$ cat config.mk
export PLATFORM = asap7
export DESIGN_NAME = mem_stage
export DESIGN_NICKNAME = d
export VERILOG_FILES = /design/src/rtl/mem_stage_pkg.sv /design/src/rtl/mem_stage_sram_ctrl.sv /design/src/rtl/mem_stage.sv
export SDC_FILE = /design/constraint.sdc
export NUM_CORES = 1
export LEC_CHECK = 0
export BUFFER_PORTS_ARGS = -buffer_cell BUFx3_ASAP7_75t_R
export CORE_ASPECT_RATIO = 1.4
export CORE_MARGIN = 1
export CORE_UTILIZATION = 60
export CORNER = WC
export CTS_CLUSTER_SIZE = 24
export DETAILED_ROUTE_END_ITERATION = 10
export HOLD_SLACK_MARGIN = 10.0
export PLACE_DENSITY = 0.95
export SETUP_SLACK_MARGIN = 2.0
export SYNTH_ARGS = -nofsm -noshare
export SYNTH_HDL_FRONTEND = slang
export SYNTH_HIERARCHICAL = 1
export SYNTH_MINIMUM_KEEP_SIZE = 0
export SYNTH_SLANG_ARGS = --single-unit
export TNS_END_PERCENT = 100
$ cat constraint.sdc
# times in ps, capacitances in fF
create_clock -name clk -period 852 [get_ports clk]
set_input_delay 85.2 -clock clk [delete_from_list [all_inputs] [get_ports clk]]
set_output_delay 85.2 -clock clk [all_outputs]
set_load 2 [all_outputs]
$ cat src/rtl/mem_stage_pkg.sv
// Shared types and constants for the memory stage and its SRAM controller.
// The package is named mem_pkg and is imported by mem_stage and sram_ctrl.
package mem_pkg;

  typedef enum logic [1:0] {
    IDLE,
    ACC_LO,
    ACC_HI,
    DONE
  } mem_state_t;

  localparam logic [31:0] MEM_BASE = 32'd1024;
  localparam int          SRAM_DW  = 16;

endpackage

$ cat src/rtl/mem_stage_sram_ctrl.sv
// SRAM controller: splits one 32-bit access into two halfword cycles on the async SRAM.
// All SRAM pins are registered, so each pin value lines up with the state that drives it.
module sram_ctrl
  import mem_pkg::*;
#(
  parameter int SRAM_WAIT = 2,
  parameter int ADDR_W    = 18
) (
  input  logic                clk,
  input  logic                rst,
  input  logic                req,
  input  logic                is_write,
  input  logic [ADDR_W-2:0]   word_addr,
  input  logic [31:0]         wdata,
  output logic                ready,
  output logic                load_done,
  output logic [31:0]         load_data,
  output logic [ADDR_W-1:0]   sram_addr,
  output logic [SRAM_DW-1:0]  sram_dq_out,
  output logic                sram_dq_oe,
  input  logic [SRAM_DW-1:0]  sram_dq_in,
  output logic                sram_we_n
);

  localparam int               CNT_W      = $clog2(SRAM_WAIT + 1);
  localparam logic [CNT_W-1:0] CNT_RELOAD = CNT_W'(SRAM_WAIT - 1);

  mem_state_t          state;
  logic [CNT_W-1:0]    cnt;
  logic [ADDR_W-2:0]   word_q;
  logic [31:0]         wdata_q;
  logic                write_q;
  logic [SRAM_DW-1:0]  lo;
  logic [SRAM_DW-1:0]  hi;
  logic                cnt_zero;

  assign cnt_zero = (cnt == '0);

  always_ff @(posedge clk) begin
    if (rst) begin
      state       <= IDLE;
      cnt         <= '0;
      sram_addr   <= '0;
      sram_dq_out <= '0;
      sram_dq_oe  <= 1'b0;
      sram_we_n   <= 1'b1;
    end else begin
      case (state)
        IDLE: begin
          if (req) begin
            state       <= ACC_LO;
            cnt         <= CNT_RELOAD;
            sram_addr   <= {word_addr, 1'b0};
            sram_dq_out <= wdata[15:0];
            sram_dq_oe  <= is_write;
            sram_we_n   <= !is_write;
          end
        end
        ACC_LO: begin
          if (cnt_zero) begin
            state       <= ACC_HI;
            cnt         <= CNT_RELOAD;
            sram_addr   <= {word_q, 1'b1};
            sram_dq_out <= wdata_q[31:16];
          end else begin
            cnt <= cnt - 1'b1;
          end
        end
        ACC_HI: begin
          if (cnt_zero) begin
            state      <= DONE;
            sram_dq_oe <= 1'b0;
            sram_we_n  <= 1'b1;
          end else begin
            cnt <= cnt - 1'b1;
          end
        end
        DONE:    state <= IDLE;
        default: state <= IDLE;
      endcase
    end
  end

  // NOTE: pure data registers carry no reset; they are always written before the FSM consumes them.
  always_ff @(posedge clk) begin
    if (state == IDLE && req) begin
      word_q  <= word_addr;
      wdata_q <= wdata;
      write_q <= is_write;
    end
    if (state == ACC_LO && cnt_zero && !write_q) lo <= sram_dq_in;
    if (state == ACC_HI && cnt_zero && !write_q) hi <= sram_dq_in;
  end

  // ready drops combinationally in IDLE so the upstream registers freeze on the request edge.
  always_comb begin
    ready = 1'b0;
    case (state)
      IDLE:    ready = !req;
      DONE:    ready = 1'b1;
      default: ready = 1'b0;
    endcase
  end

  assign load_done = (state == DONE) && !write_q;
  assign load_data = {hi, lo};

endmodule

$ cat src/rtl/mem_stage.sv
// MEM stage of the ARM pipeline: address mapping, request decode and the load result register.
// Define MEM_ADDR_OFFSET_EN to subtract MEM_BASE from the ALU address before SRAM mapping.
module mem_stage
  import mem_pkg::*;
#(
  parameter int SRAM_WAIT = 2,
  parameter int ADDR_W    = 18
) (
  input  logic                clk,
  input  logic                rst,
  input  logic                mem_r_en,
  input  logic                mem_w_en,
  input  logic [31:0]         alu_res,
  input  logic [31:0]         val_Rm,
  output logic [31:0]         mem_result,
  output logic                ready,
  output logic [ADDR_W-1:0]   sram_addr,
  output logic [SRAM_DW-1:0]  sram_dq_out,
  output logic                sram_dq_oe,
  input  logic [SRAM_DW-1:0]  sram_dq_in,
  output logic                sram_we_n
);

  logic [31:0] eff;
  logic        req;
  logic        is_write;
  logic        load_done;
  logic [31:0] load_data;
  logic        unused_eff_bits;

`ifdef MEM_ADDR_OFFSET_EN
  assign eff = alu_res - MEM_BASE;
`else
  assign eff = alu_res;
`endif

  // Both enables high is a store; the write enable wins.
  assign req      = mem_r_en | mem_w_en;
  assign is_write = mem_w_en;

  assign unused_eff_bits = ^{eff[31:ADDR_W+1], eff[1:0]};

  sram_ctrl #(
    .SRAM_WAIT (SRAM_WAIT),
    .ADDR_W    (ADDR_W)
  ) u_sram_ctrl (
    .clk         (clk),
    .rst         (rst),
    .req         (req),
    .is_write    (is_write),
    .word_addr   (eff[ADDR_W:2]),
    .wdata       (val_Rm),
    .ready       (ready),
    .load_done   (load_done),
    .load_data   (load_data),
    .sram_addr   (sram_addr),
    .sram_dq_out (sram_dq_out),
    .sram_dq_oe  (sram_dq_oe),
    .sram_dq_in  (sram_dq_in),
    .sram_we_n   (sram_we_n)
  );

  always_ff @(posedge clk) begin
    if (rst)            mem_result <= '0;
    else if (load_done) mem_result <= load_data;
  end

endmodule

### After elaboration in Yosys (flattened, before gate mapping)

Index checks and enable logic that the tools add are counted.

| operators by class | value |
|---|---|
| $add $sub $neg | 1 |
| multipliers | 0 |
| divide/modulo/power cells | 0 |
| magnitude comparators | 0 |
| equality and inequality tests | 7 |
| shifts and indexed selects | 0 |
| multiplexer cells | 20 |
| bitwise logic cells | 1 |
| reduce and logical (&&, ||, !) cells | 18 |

Operator list:

| kind | number |
|---|---|
| $mux 18 | 2 |
| $pmux 18 s2 | 1 |
| $mux 16 | 2 |
| $pmux 16 s2 | 1 |
| $reduce_and 3->1 | 4 |
| $mux 2 | 5 |
| $pmux 2 s4 | 1 |
| $logic_and 1x1->1 | 6 |
| $ne 2x1->1 const B | 3 |
| $pmux 1 s2 | 3 |
| $pmux 2 s3 | 1 |
| $eq 2x2->1 const B | 2 |
| $logic_not 2->1 | 2 |
| $mux 1 | 4 |
| $reduce_bool 2->1 | 2 |
| $logic_not 1->1 | 3 |
| $reduce_bool 3->1 | 1 |
| $eq 2x1->1 const B | 1 |
| $ne 2x2->1 const B | 1 |
| $sub 2x1->2 const B | 1 |
| $or 1x1->1 | 1 |

| storage, ports and cells | value |
|---|---|
| bits in registers | 154 |
| bits in latches | 0 |
| memory bits (writable) | 0 |
| ROM bits | 0 |
| bits of input ports | 84 |
| output and inout bits | 69 |
| logic and storage cells | 59 |
| memories kept | 0 |

### Longest topological paths before layout

Gate-level depths: netlist of the first run.

| logic depth | value |
|---|---|
| depth after elaboration | 3 |
| depth in mapped cells | 7 |
| depth with buffers taken out | 4 |

### Modules after synthesis

Netlist of the first run, hierarchy kept.

By module, submodules not included:

| module | times used | cells an instance | area each (um2) | sequential area each (um2) |
|---|---|---|---|---|
| sram_ctrl | 1 | 546 | 69.751 | 30.910 |
| mem_stage | 1 | 172 | 22.103 | 9.331 |

### Worst setup path before layout of the first run

Ideal clock, no wire load.

| path | value |
|---|---|
| kind | input-to-reg |
| start | in mem_r_en |
| end | reg u_sram_ctrl.sram_we_n |
| library setup time | 28.5 ps |
| arrival time | 329.0 ps |
| required time | 823.5 ps |
| setup slack | 494.4 ps |
| stages | 7 |
| buffers on the path | 3 |
| path through | OR2x2 -> BUFx6f -> AND3x1 -> BUFx3 -> BUFx4f -> NAND2x1 -> OA22x2 |

| between the ends | value |
|---|---|
| cells in the longest elaborated chain, start to end | 3 |

RTL lines:

| what | RTL line | RTL |
|---|---|---|
| start: declaration | mem_stage.sv:11 | `input logic mem_r_en,` |
| $or 1x1->1 | mem_stage.sv:38 | `assign req = mem_r_en \| mem_w_en;` |
| $ne 2x1->1 (no line) | -- |  |
| $reduce_and 3->1 (no line) | -- |  |
| end signal: assignment | mem_stage_sram_ctrl.sv:56 | `sram_we_n <= !is_write;` |
| end: declaration | mem_stage_sram_ctrl.sv:22 | `output logic sram_we_n` |

Every way passes these cells.
A chain may end at the register's enable or synchronous reset.

### Worst setup path in the final report of the first run

| path | value |
|---|---|
| start | reg u_sram_ctrl.state[0] |
| end | out ready |

| between the ends | value |
|---|---|
| cells in the longest elaborated chain, start to end | 2 |
| elaborated cells on any way between the ends | 3 |
| those cells by class | 1 x eq/ne; 1 x mux; 1 x reduce/logical |

RTL lines:

| what | RTL line | RTL |
|---|---|---|
| start: declaration | mem_stage_sram_ctrl.sv:28 | `mem_state_t state;` |
| start signal: assignment | mem_stage_sram_ctrl.sv:41 | `state <= IDLE;` |
| start signal: assignment | mem_stage_sram_ctrl.sv:51 | `state <= ACC_LO;` |
| start signal: assignment | mem_stage_sram_ctrl.sv:61 | `state <= ACC_HI;` |
| $eq 2x2->1 or $logic_not 2->1 (tied branches) | mem_stage_sram_ctrl.sv:98 | `case (state)` |
| $pmux 1 s2 (*) | mem_stage_sram_ctrl.sv:98 |  |
| end: declaration | mem_stage.sv:16 | `output logic ready,` |

Every way passes the cells marked *; elsewhere a longest branch is shown, timed or not.

==> run metrics, run 1 <==
status finished clean; r2r setup slk 321 ps; Cell Pwr Density 5030 nW/µm²; Net Sw Frac 0.276; DR WL/cell 1.77 µm; largest net degree at the start of global routing between 70 and 80; Worst Hold Class input pin to register; initial core utilization 0.616; setup TNS 0 ps; share of cells above drive strength 1 0.381; top cells by count, synth 138 x DFFHQNx1, 135 x INVx1, 69 x OA21x2; Pint 0.406 mW; FMAX roughly 1700 MHz; netlist area before placement 91.9 µm²; CP max FO 40; # diodes 0; Synth warnings 33; sequential share of power 0.436; I/O Buffers 137; vias in the first global route 6,311; # setup viols final 0; drt first-iter violations about 130; layout overhead on the synthesized area 21.7%; Post-synth ARST share 0; crit path time final 597 ps; Vias 6,267; Critical Path Sink Type primary output; Die H between 15 and 20 µm; total power after layout ~0.56 mW; main flop type after synthesis DFFHQNx1; Syn Inst Count 718; max cap viols 0; Core Footprint around 150 µm²; fin nets 960; CP Cell Sequence BUFx2, OAI21x1, BUFx3; Post-Route WL roughly 1800 µm; Clock Power Share 0.306; Final Slew Violations 0; Max-slew headroom 0.145; die area roughly 210 µm²; Final GP Congestion 0.524; DRC 0; period utilization 0.701; Max clock buf depth 2; TritonCTS Buffers 17; Buf+Inv Stages, Crit Path 2; Slew @ Worst Pin 273 ps; slowest cell delay on critical path 183 ps; post-cts gate resize count 0; Crit path required time 767 ps; Synth area leader DFFHQNx1; Clock Root Buffer BUFx4; Max VDD drop ~2.9 mV; worst path arrival time 512 ps; worst skew pair latency 123 ps; Filler Cell Count 585; sequential element share of the synthesized area 0.438; clock sinks 138; Die Width approximately 12 µm; most common cell in the netlist DFFHQNx1; Antenna Nets Post-Route 0; H-tree Lvls 4; Critical Path Start Type register; via/cell ratio around 6.3; RSZ-0062 raised after global routing false; flip-flop and latch area a little over 40 µm²; Comb pwr share 0.258; flops & latches, synth 138; clk slew on worst S/H paths 23 ps; Leak 1440 nW; area of the multi-input gates 40.2 µm²; Final Hold Vio Count 0; Post-DP HPWL 1090 µm; Cell Rows 53; total congestion overflow 0; Setup Skew 7.93 ps; top-area cell type share of the netlist area 0.438; DR pass1 iterations 5; Net Sw Power 0.155 mW; top cells by area, synth DFFHQNx1 44%, OA21x2 7.7%, AOI211x1 6.5%; syn_area_per_cell 0.128 µm²; CTS tree built; GRT Overall Usage 0.109; Crit path max-delay family flip-flops; post-synthesis cell type count 28; Synthesized Nets 802; slowest CP cell DFFHQNx3; CP Class register to primary output; num ports 153; first-pass GRT wire length 2920 µm
[per-stage QoR]
| step | util | std cells | hold slack, ps | worst slack, ps | cell area (µm²) |
|---|---|---|---|---|---|
| floorplan | - | 718 | 82.3 | 494 | 91.9 |
| global placement | 0.684 | 913 | 85.1 | 317 | 102 |
| detailed placement | 0.684 | 913 | 84.9 | 313 | 102 |
| CTS | 0.749 | 995 | 15.4 | 254 | 112 |
| global route | 0.749 | 995 | 10.9 | 233 | 112 |
| finish | 0.749 | 995 | 19.3 | 255 | 112 |
[sequential cells by signal, summed over array words and instances, names as in the netlist]
| register | cells |
|---|---|
| u_sram_ctrl/sram_addr | 18 |
| u_sram_ctrl/hi | 16 |
| u_sram_ctrl/state | 2 |
| u_sram_ctrl/sram_dq_oe | 1 |
| u_sram_ctrl/sram_we_n | 1 |
| u_sram_ctrl/wdata_q | 16 |
| u_sram_ctrl/write_q | 1 |
| mem_result | 32 |
| u_sram_ctrl/cnt | 2 |
| u_sram_ctrl/lo | 16 |
| u_sram_ctrl/word_q | 17 |
| u_sram_ctrl/sram_dq_out | 16 |
[what timing repair did]
action,CTS,global route
endpoints found under the hold margin,67,0
hold buffers,50,0
setup buffers,0,0
[metal layers]
metal	track usage	wire length (µm)	part of all wire
M7	0	0	0
M6	0	0	0
M5	0.0371	68	0.039
M4	0.0434	153	0.087
M3	0.234	953	0.54
M2	0.214	589	0.33
[logic make-up after synthesis]
logic type                count (synthesis)  synth area share
AOI/OAI and AO/OA                       208             0.255
xor gates and xnor gates                  1           0.00175
buffers and inverters                   189             0.124
DFF                                     138             0.438
and+or+nand+nor                         182             0.181
[final cells by class]
cell class | count | share of cell area
flip-flops and latches | 138 | 0.360
well taps | 106 | 0.0277
repair buffers | 191 | 0.143
multi-input cells | 391 | 0.360
clock inverters | 5 | 0.00352
clock buffers | 27 | 0.0515
inverters | 137 | 0.0539
[worst reg2reg max path: stages (launching register included)]
cell and delay, ps:
DFFHQNx2 201, AND3x1 90, BUFx5 112, NAND2x1 72, OA22x2 54
[placed cells by master, fill, tap and decap left out, types with 19 or more instances in the layout]
| cell type | synthesis | layout |
|---|---|---|
| AND3x1 | 36 | 36 |
| AO21x1 | 65 | 65 |
| AOI211x1 | 34 | 34 |
| AOI21x1 | 34 | 34 |
| BUFx10 | 0 | 19 |
| BUFx2 | 26 | 52 |
| BUFx3 | 12 | 136 |
| DFFHQNx1 | 138 | 136 |
| INVx1 | 135 | 135 |
| NAND2x1 | 35 | 35 |
| NOR2x1 | 67 | 67 |
| OA21x2 | 69 | 69 |
| OR2x2 | 30 | 30 |
[path summary, 6_finish.rpt]
| check | from | cells after the start | to |
|---|---|---|---|
| worst max-delay path | u_sram_ctrl/state[0] | 3 | ready |
| worst min-delay path | val_Rm[26] | 3 | u_sram_ctrl/wdata_q[26] |
| worst max register to register | u_sram_ctrl/state[1] | 4 | u_sram_ctrl/sram_we_n |
| worst min register to register | u_sram_ctrl/sram_addr[8] | 1 | u_sram_ctrl/sram_addr[8] |
[power groups by stage]
stage               clock network (mW)  logic [mW]  registers [mW]
floorplan                            0       0.122           0.243
global placement                     0       0.138           0.249
detailed placement                   0       0.140           0.249
CTS                              0.173       0.144           0.245
global route                     0.179       0.153           0.248
finish                           0.172       0.145           0.245
(Power assumes the default switching activity.)
==> inputs of run 2 (changes only) <==
--- a/config.mk
+++ b/config.mk
@@ -8,12 +8,12 @@
 export BUFFER_PORTS_ARGS = -buffer_cell BUFx3_ASAP7_75t_R
 export CORE_ASPECT_RATIO = 1.4
 export CORE_MARGIN = 1
-export CORE_UTILIZATION = 60
+export CORE_UTILIZATION = 56
 export CORNER = WC
 export CTS_CLUSTER_SIZE = 24
 export DETAILED_ROUTE_END_ITERATION = 10
 export HOLD_SLACK_MARGIN = 10.0
-export PLACE_DENSITY = 0.95
+export PLACE_DENSITY = 0.9
 export SETUP_SLACK_MARGIN = 2.0
 export SYNTH_ARGS = -nofsm -noshare
 export SYNTH_HDL_FRONTEND = slang
==> constraint.sdc (replaced) <==
# times in ps, capacitances in fF
create_clock -name clk -period 610 [get_ports clk]
set_input_delay 61 -clock clk [delete_from_list [all_inputs] [get_ports clk]]
set_output_delay 61 -clock clk [all_outputs]
set_load 2 [all_outputs]
==> run metrics, run 2 (same netlist as run 1, synthesis figures left out) <==
r2r startpoint u_sram_ctrl/state[0]; Vias between 6,000 and 7,000; Post-Route WL 1780 µm; Buf+Inv Stages, Crit Path 2; post-cts gate resize count 0; total congestion overflow 0; period utilization 0.918; top layer in use M5; Worst Hold Class input pin to register; post-CTS setup buffers 0; Largest Register mem_result; Antenna Nets Post-Route 0; slowest CP cell DFFHQNx3; most frequent cells in the layout 139 x BUFx3, 136 x DFFHQNx1, 135 x INVx1; CP Class register to primary output; fin nets 1,014; initial core utilization 0.576; share of cells above drive strength 1 0.417; Critical R2R Capture mem_result[0]; CP Launch Point u_sram_ctrl/state[0]; Crit path max-delay family flip-flops; CTS tree built; Critical Path Start Type register; worst skew pair latency 121 ps; Max VDD drop around 3.7 mV; Filler Cell Count 640; largest net degree at the start of global routing 65; hold endpoint u_sram_ctrl/sram_dq_oe; Final GP Congestion around 0.53; Leak 1510 nW; DR WL/cell 1.69 µm; TritonCTS Buffers 17; via/cell ratio 6.15; vias in the first global route 6,325; RSZ-0062 raised after global routing false; crit path time final about 560 ps; Slew @ Worst Pin 248 ps; DR pass1 iterations 4; cell mode on critical path BUFx3; Setup Skew between 7 and 8 ps; drt first-iter violations 85; Max-slew headroom 0.225; r2r setup slk ~140 ps; most common cell after layout, fill and taps aside BUFx3; setup TNS 0 ps; GRT Overall Usage 0.100; CP max FO 55; I/O Buffers ~140; # setup viols final 0; r2r worst-path depth 5; Final Hold Vio Count 0; max cap viols 0; num ports 153; hold path depth 4; Critical Path Sink Type primary output; Final Slew Violations 0; H-tree Lvls 4; Max clock buf depth 2; Cell Rows between 50 and 60; Crit path required time 549 ps; # diodes 0; WL M3 between 900 and 1000 µm; layout overhead on the synthesized area 26.8%; wire length on M4 175 µm; Die Width 12.8 µm; die area 220 µm²; slowest cell delay on critical path 157 ps; WHS 15.8 ps; DRT M2 WL 627 µm; status finished clean; Post-DP HPWL 1090 µm; Cell Pwr Density 6950 nW/µm²; clk slew on worst S/H paths between 20 and 25 ps; min-delay src mem_w_en; max reg flops 32; CP Cell Sequence BUFx3, OAI21x1, BUFx3; Core Footprint roughly 160 µm²; worst path arrival time 499 ps; Clock Root Buffer BUFx4; # hold bufs at CTS 99; Die H 17.2 µm; Largest regs mem_result (32), u_sram_ctrl/sram_addr (18), u_sram_ctrl/word_q (17); DRC 0; FMAX between 1500 and 2000 MHz; first-pass GRT wire length 2920 µm; clock sinks 138
[run 2: stage by stage]
step	std cells	setup slack, ps	cell area, µm²	power, mW	utilization
4_1_cts	1053	64.4	116	0.809	0.730
3_3_place_gp	922	164	103	0.541	0.643
6_report	1053	50.2	116	0.809	0.730
3_5_place_dp	922	162	103	0.544	0.643
5_1_grt	1053	36.4	116	0.832	0.730
2_1_floorplan	718	277	91.9	0.509	-
[run 2: how the worst max path moves through the flow]
stage,endpoint,slack (ps),depth (start not counted)
after floorplan,u_sram_ctrl/sram_we_n,277,7
after global placement,u_sram_ctrl/sram_addr[11],164,5
after detailed placement,u_sram_ctrl/sram_addr[6],162,5
after CTS,ready,64,3
after global routing,ready,36,3
final,ready,50,3
[run 2: layout make-up]
class / instances / area, µm² / area share
sequential: 138 / 40.3 / 0.346
multi-input combinational: 391 / 40.2 / 0.345
timing repair buffer: 245 / 20.1 / 0.172
clock buffer: 25 / 6.04 / 0.0518
inverter: 137 / 6.02 / 0.0517
tap: 110 / 3.21 / 0.0275
clock inverter: 7 / 0.656 / 0.00563
[run 2: where the power goes]
group	switching, mW	internal, mW	total, mW	leakage [nW]
clock network	0.0894	0.171	0.261	139
registers	0.0373	0.301	0.339	395
logic	0.0965	0.112	0.209	972
total	0.223	0.585	0.809	1510
[run 2: worst reg2reg max path: cells and delay by family, from the launching register on]
family                 cells  stage delay [ps]
AND/OR/NAND/NOR            2              165
AO/OA/AOI/OAI              1               15
buffers and inverters      2              117
flip-flops                 1              157
[run 2: per-layer routing]
metal  vias to the layer above  GRT usage
M1                        2692          -
M2                        3341      0.206
M3                         364      0.209
M4                          79     0.0393
M5                           0     0.0345
M6                           0          0
M7                           -          0
==> inputs of run 3 (changes only) <==
--- a/config.mk
+++ b/config.mk
@@ -8,12 +8,12 @@
 export BUFFER_PORTS_ARGS = -buffer_cell BUFx3_ASAP7_75t_R
 export CORE_ASPECT_RATIO = 1.4
 export CORE_MARGIN = 1
-export CORE_UTILIZATION = 56
+export CORE_UTILIZATION = 60
 export CORNER = WC
 export CTS_CLUSTER_SIZE = 24
 export DETAILED_ROUTE_END_ITERATION = 10
 export HOLD_SLACK_MARGIN = 10.0
-export PLACE_DENSITY = 0.9
+export PLACE_DENSITY = 0.95
 export SETUP_SLACK_MARGIN = 2.0
 export SYNTH_ARGS = -nofsm -noshare
 export SYNTH_HDL_FRONTEND = slang
==> constraint.sdc (replaced) <==
# times in ps, capacitances in fF
create_clock -name clk -period 727 [get_ports clk]
set_input_delay 72.7 -clock clk [delete_from_list [all_inputs] [get_ports clk]]
set_output_delay 72.7 -clock clk [all_outputs]
set_load 2 [all_outputs]
==> run metrics, run 3 (same netlist as run 1, synthesis figures left out) <==
clock sinks 138; Critical Path Sink Type primary output; Post-DP Area 102 µm²; Max clock buf depth 2; Final GP Congestion 0.527; Largest regs mem_result (32), u_sram_ctrl/sram_addr (18), u_sram_ctrl/word_q (17); fin area about 110 µm²; die area 207 µm²; DR WL/cell 1.85 µm; largest net degree at the start of global routing 71; Post-Route WL 1930 µm; clk slew on worst S/H paths 22 ps; I/O Buffers 137; GRT Overall Usage 0.115; Vias roughly 6,700; # hold bufs at CTS 96; via/cell ratio 6.35; Cell Pwr Density about 5600 nW/µm²; CTS tree built; share of cells above drive strength 1 0.416; Die H 16.6 µm; CP Class register to primary output; Critical Path Start Type register; Max VDD drop roughly 3.2 mV; total congestion overflow 0; worst path arrival time 461 ps; Antenna Nets Post-Route 0; Core Footprint 149 µm²; Max-slew headroom 0.136; first-pass GRT wire length around 3000 µm; DR pass1 iterations 4; # diodes 0; vias in the first global route 6,540; # setup viols final 0; CP max FO 36; Clock Root Buffer BUFx4; Final Hold Vio Count 0; status finished clean; drt first-iter violations 172; post-CTS setup buffers 0; H-tree Lvls 4; Cell Rows 53; max reg flops 32; Die Width 12.5 µm; RSZ-0062 raised after global routing false; Slew @ Worst Pin 277 ps; Final Slew Violations 0; setup TNS 0 ps; Worst Hold Class input pin to register; DRC 0; most frequent cells in the layout 136 x BUFx3, 136 x DFFHQNx1, 135 x INVx1; Post-DP HPWL 1110 µm; Leak 1470 nW; fin nets 1,012; period utilization 0.734; crit path time final 534 ps; num ports approximately 150; initial core utilization 0.616; post-cts gate resize count 0; FMAX 1870 MHz; TritonCTS Buffers 17; Largest Register mem_result; Setup Skew a little over 8 ps; layout overhead on the synthesized area 24.9%; Crit path required time 654 ps; worst skew pair latency 124 ps; Filler Cell Count 563; max cap viols 0
==> run 3: stage by stage <==
| step | setup slack [ps] | power [mW] | hold slack (ps) | instances | utilization |
|---|---|---|---|---|---|
| 2_1_floorplan | 382 | 0.428 | 82.3 | 718 | - |
| 3_3_place_gp | 228 | 0.453 | 85.0 | 914 | 0.684 |
| 3_5_place_dp | 225 | 0.456 | 84.6 | 914 | 0.684 |
| 4_1_cts | 191 | 0.638 | 10.1 | 1042 | 0.767 |
| 5_1_grt | 176 | 0.658 | 19.5 | 1047 | 0.769 |
| 6_report | 193 | 0.641 | 26.9 | 1047 | 0.769 |
==> run 3: critical path, stage by stage, from the launching register on <==
cell and delay (ps):
DFFHQNx3 166, INVx2 54, OR3x1 61, OAI21x1 16
BUFx3 40
==> run 3: area by class of cell <==
type	count	area, µm²	area share
clock buffers	24	4.68	0.0408
well taps	106	3.09	0.0269
inverters	137	6.02	0.0525
clock inverters	8	0.642	0.00559
multi-input cells	391	40.2	0.350
flip-flops and latches	138	40.3	0.351
repair buffers	243	19.8	0.173
==> run 3: worst paths after layout <==
kind | slack (ps) | end | cells after the start | startpoint
worst max-delay path | 193 | ready | 4 | u_sram_ctrl/state[0]
worst min register to register | 86 | u_sram_ctrl/sram_addr[3] | 1 | u_sram_ctrl/sram_addr[3]
worst max register to register | 222 | mem_result[30] | 5 | u_sram_ctrl/state[0]
worst min-delay path | 27 | u_sram_ctrl/write_q | 4 | mem_w_en
==> run 3: where the power goes <==
| group | internal, mW | leakage [nW] | total [mW] | switching [mW] |
|---|---|---|---|---|
| combinational | 0.0931 | 967 | 0.176 | 0.0817 |
| sequential | 0.253 | 395 | 0.287 | 0.0337 |
| clock | 0.108 | 106 | 0.179 | 0.0705 |
| total | 0.454 | 1470 | 0.641 | 0.186 |
==> run 3: per-layer routing <==
metal	track usage	part of all wire	vias to the layer above	routed length, µm
M5	0.0423	0.041	0	80
M3	0.251	0.54	378	1040
M2	0.221	0.33	3496	632
M4	0.0457	0.092	91	177
M1	-	-	2688	-
M7	0	0	-	0
M6	0	0	0	0
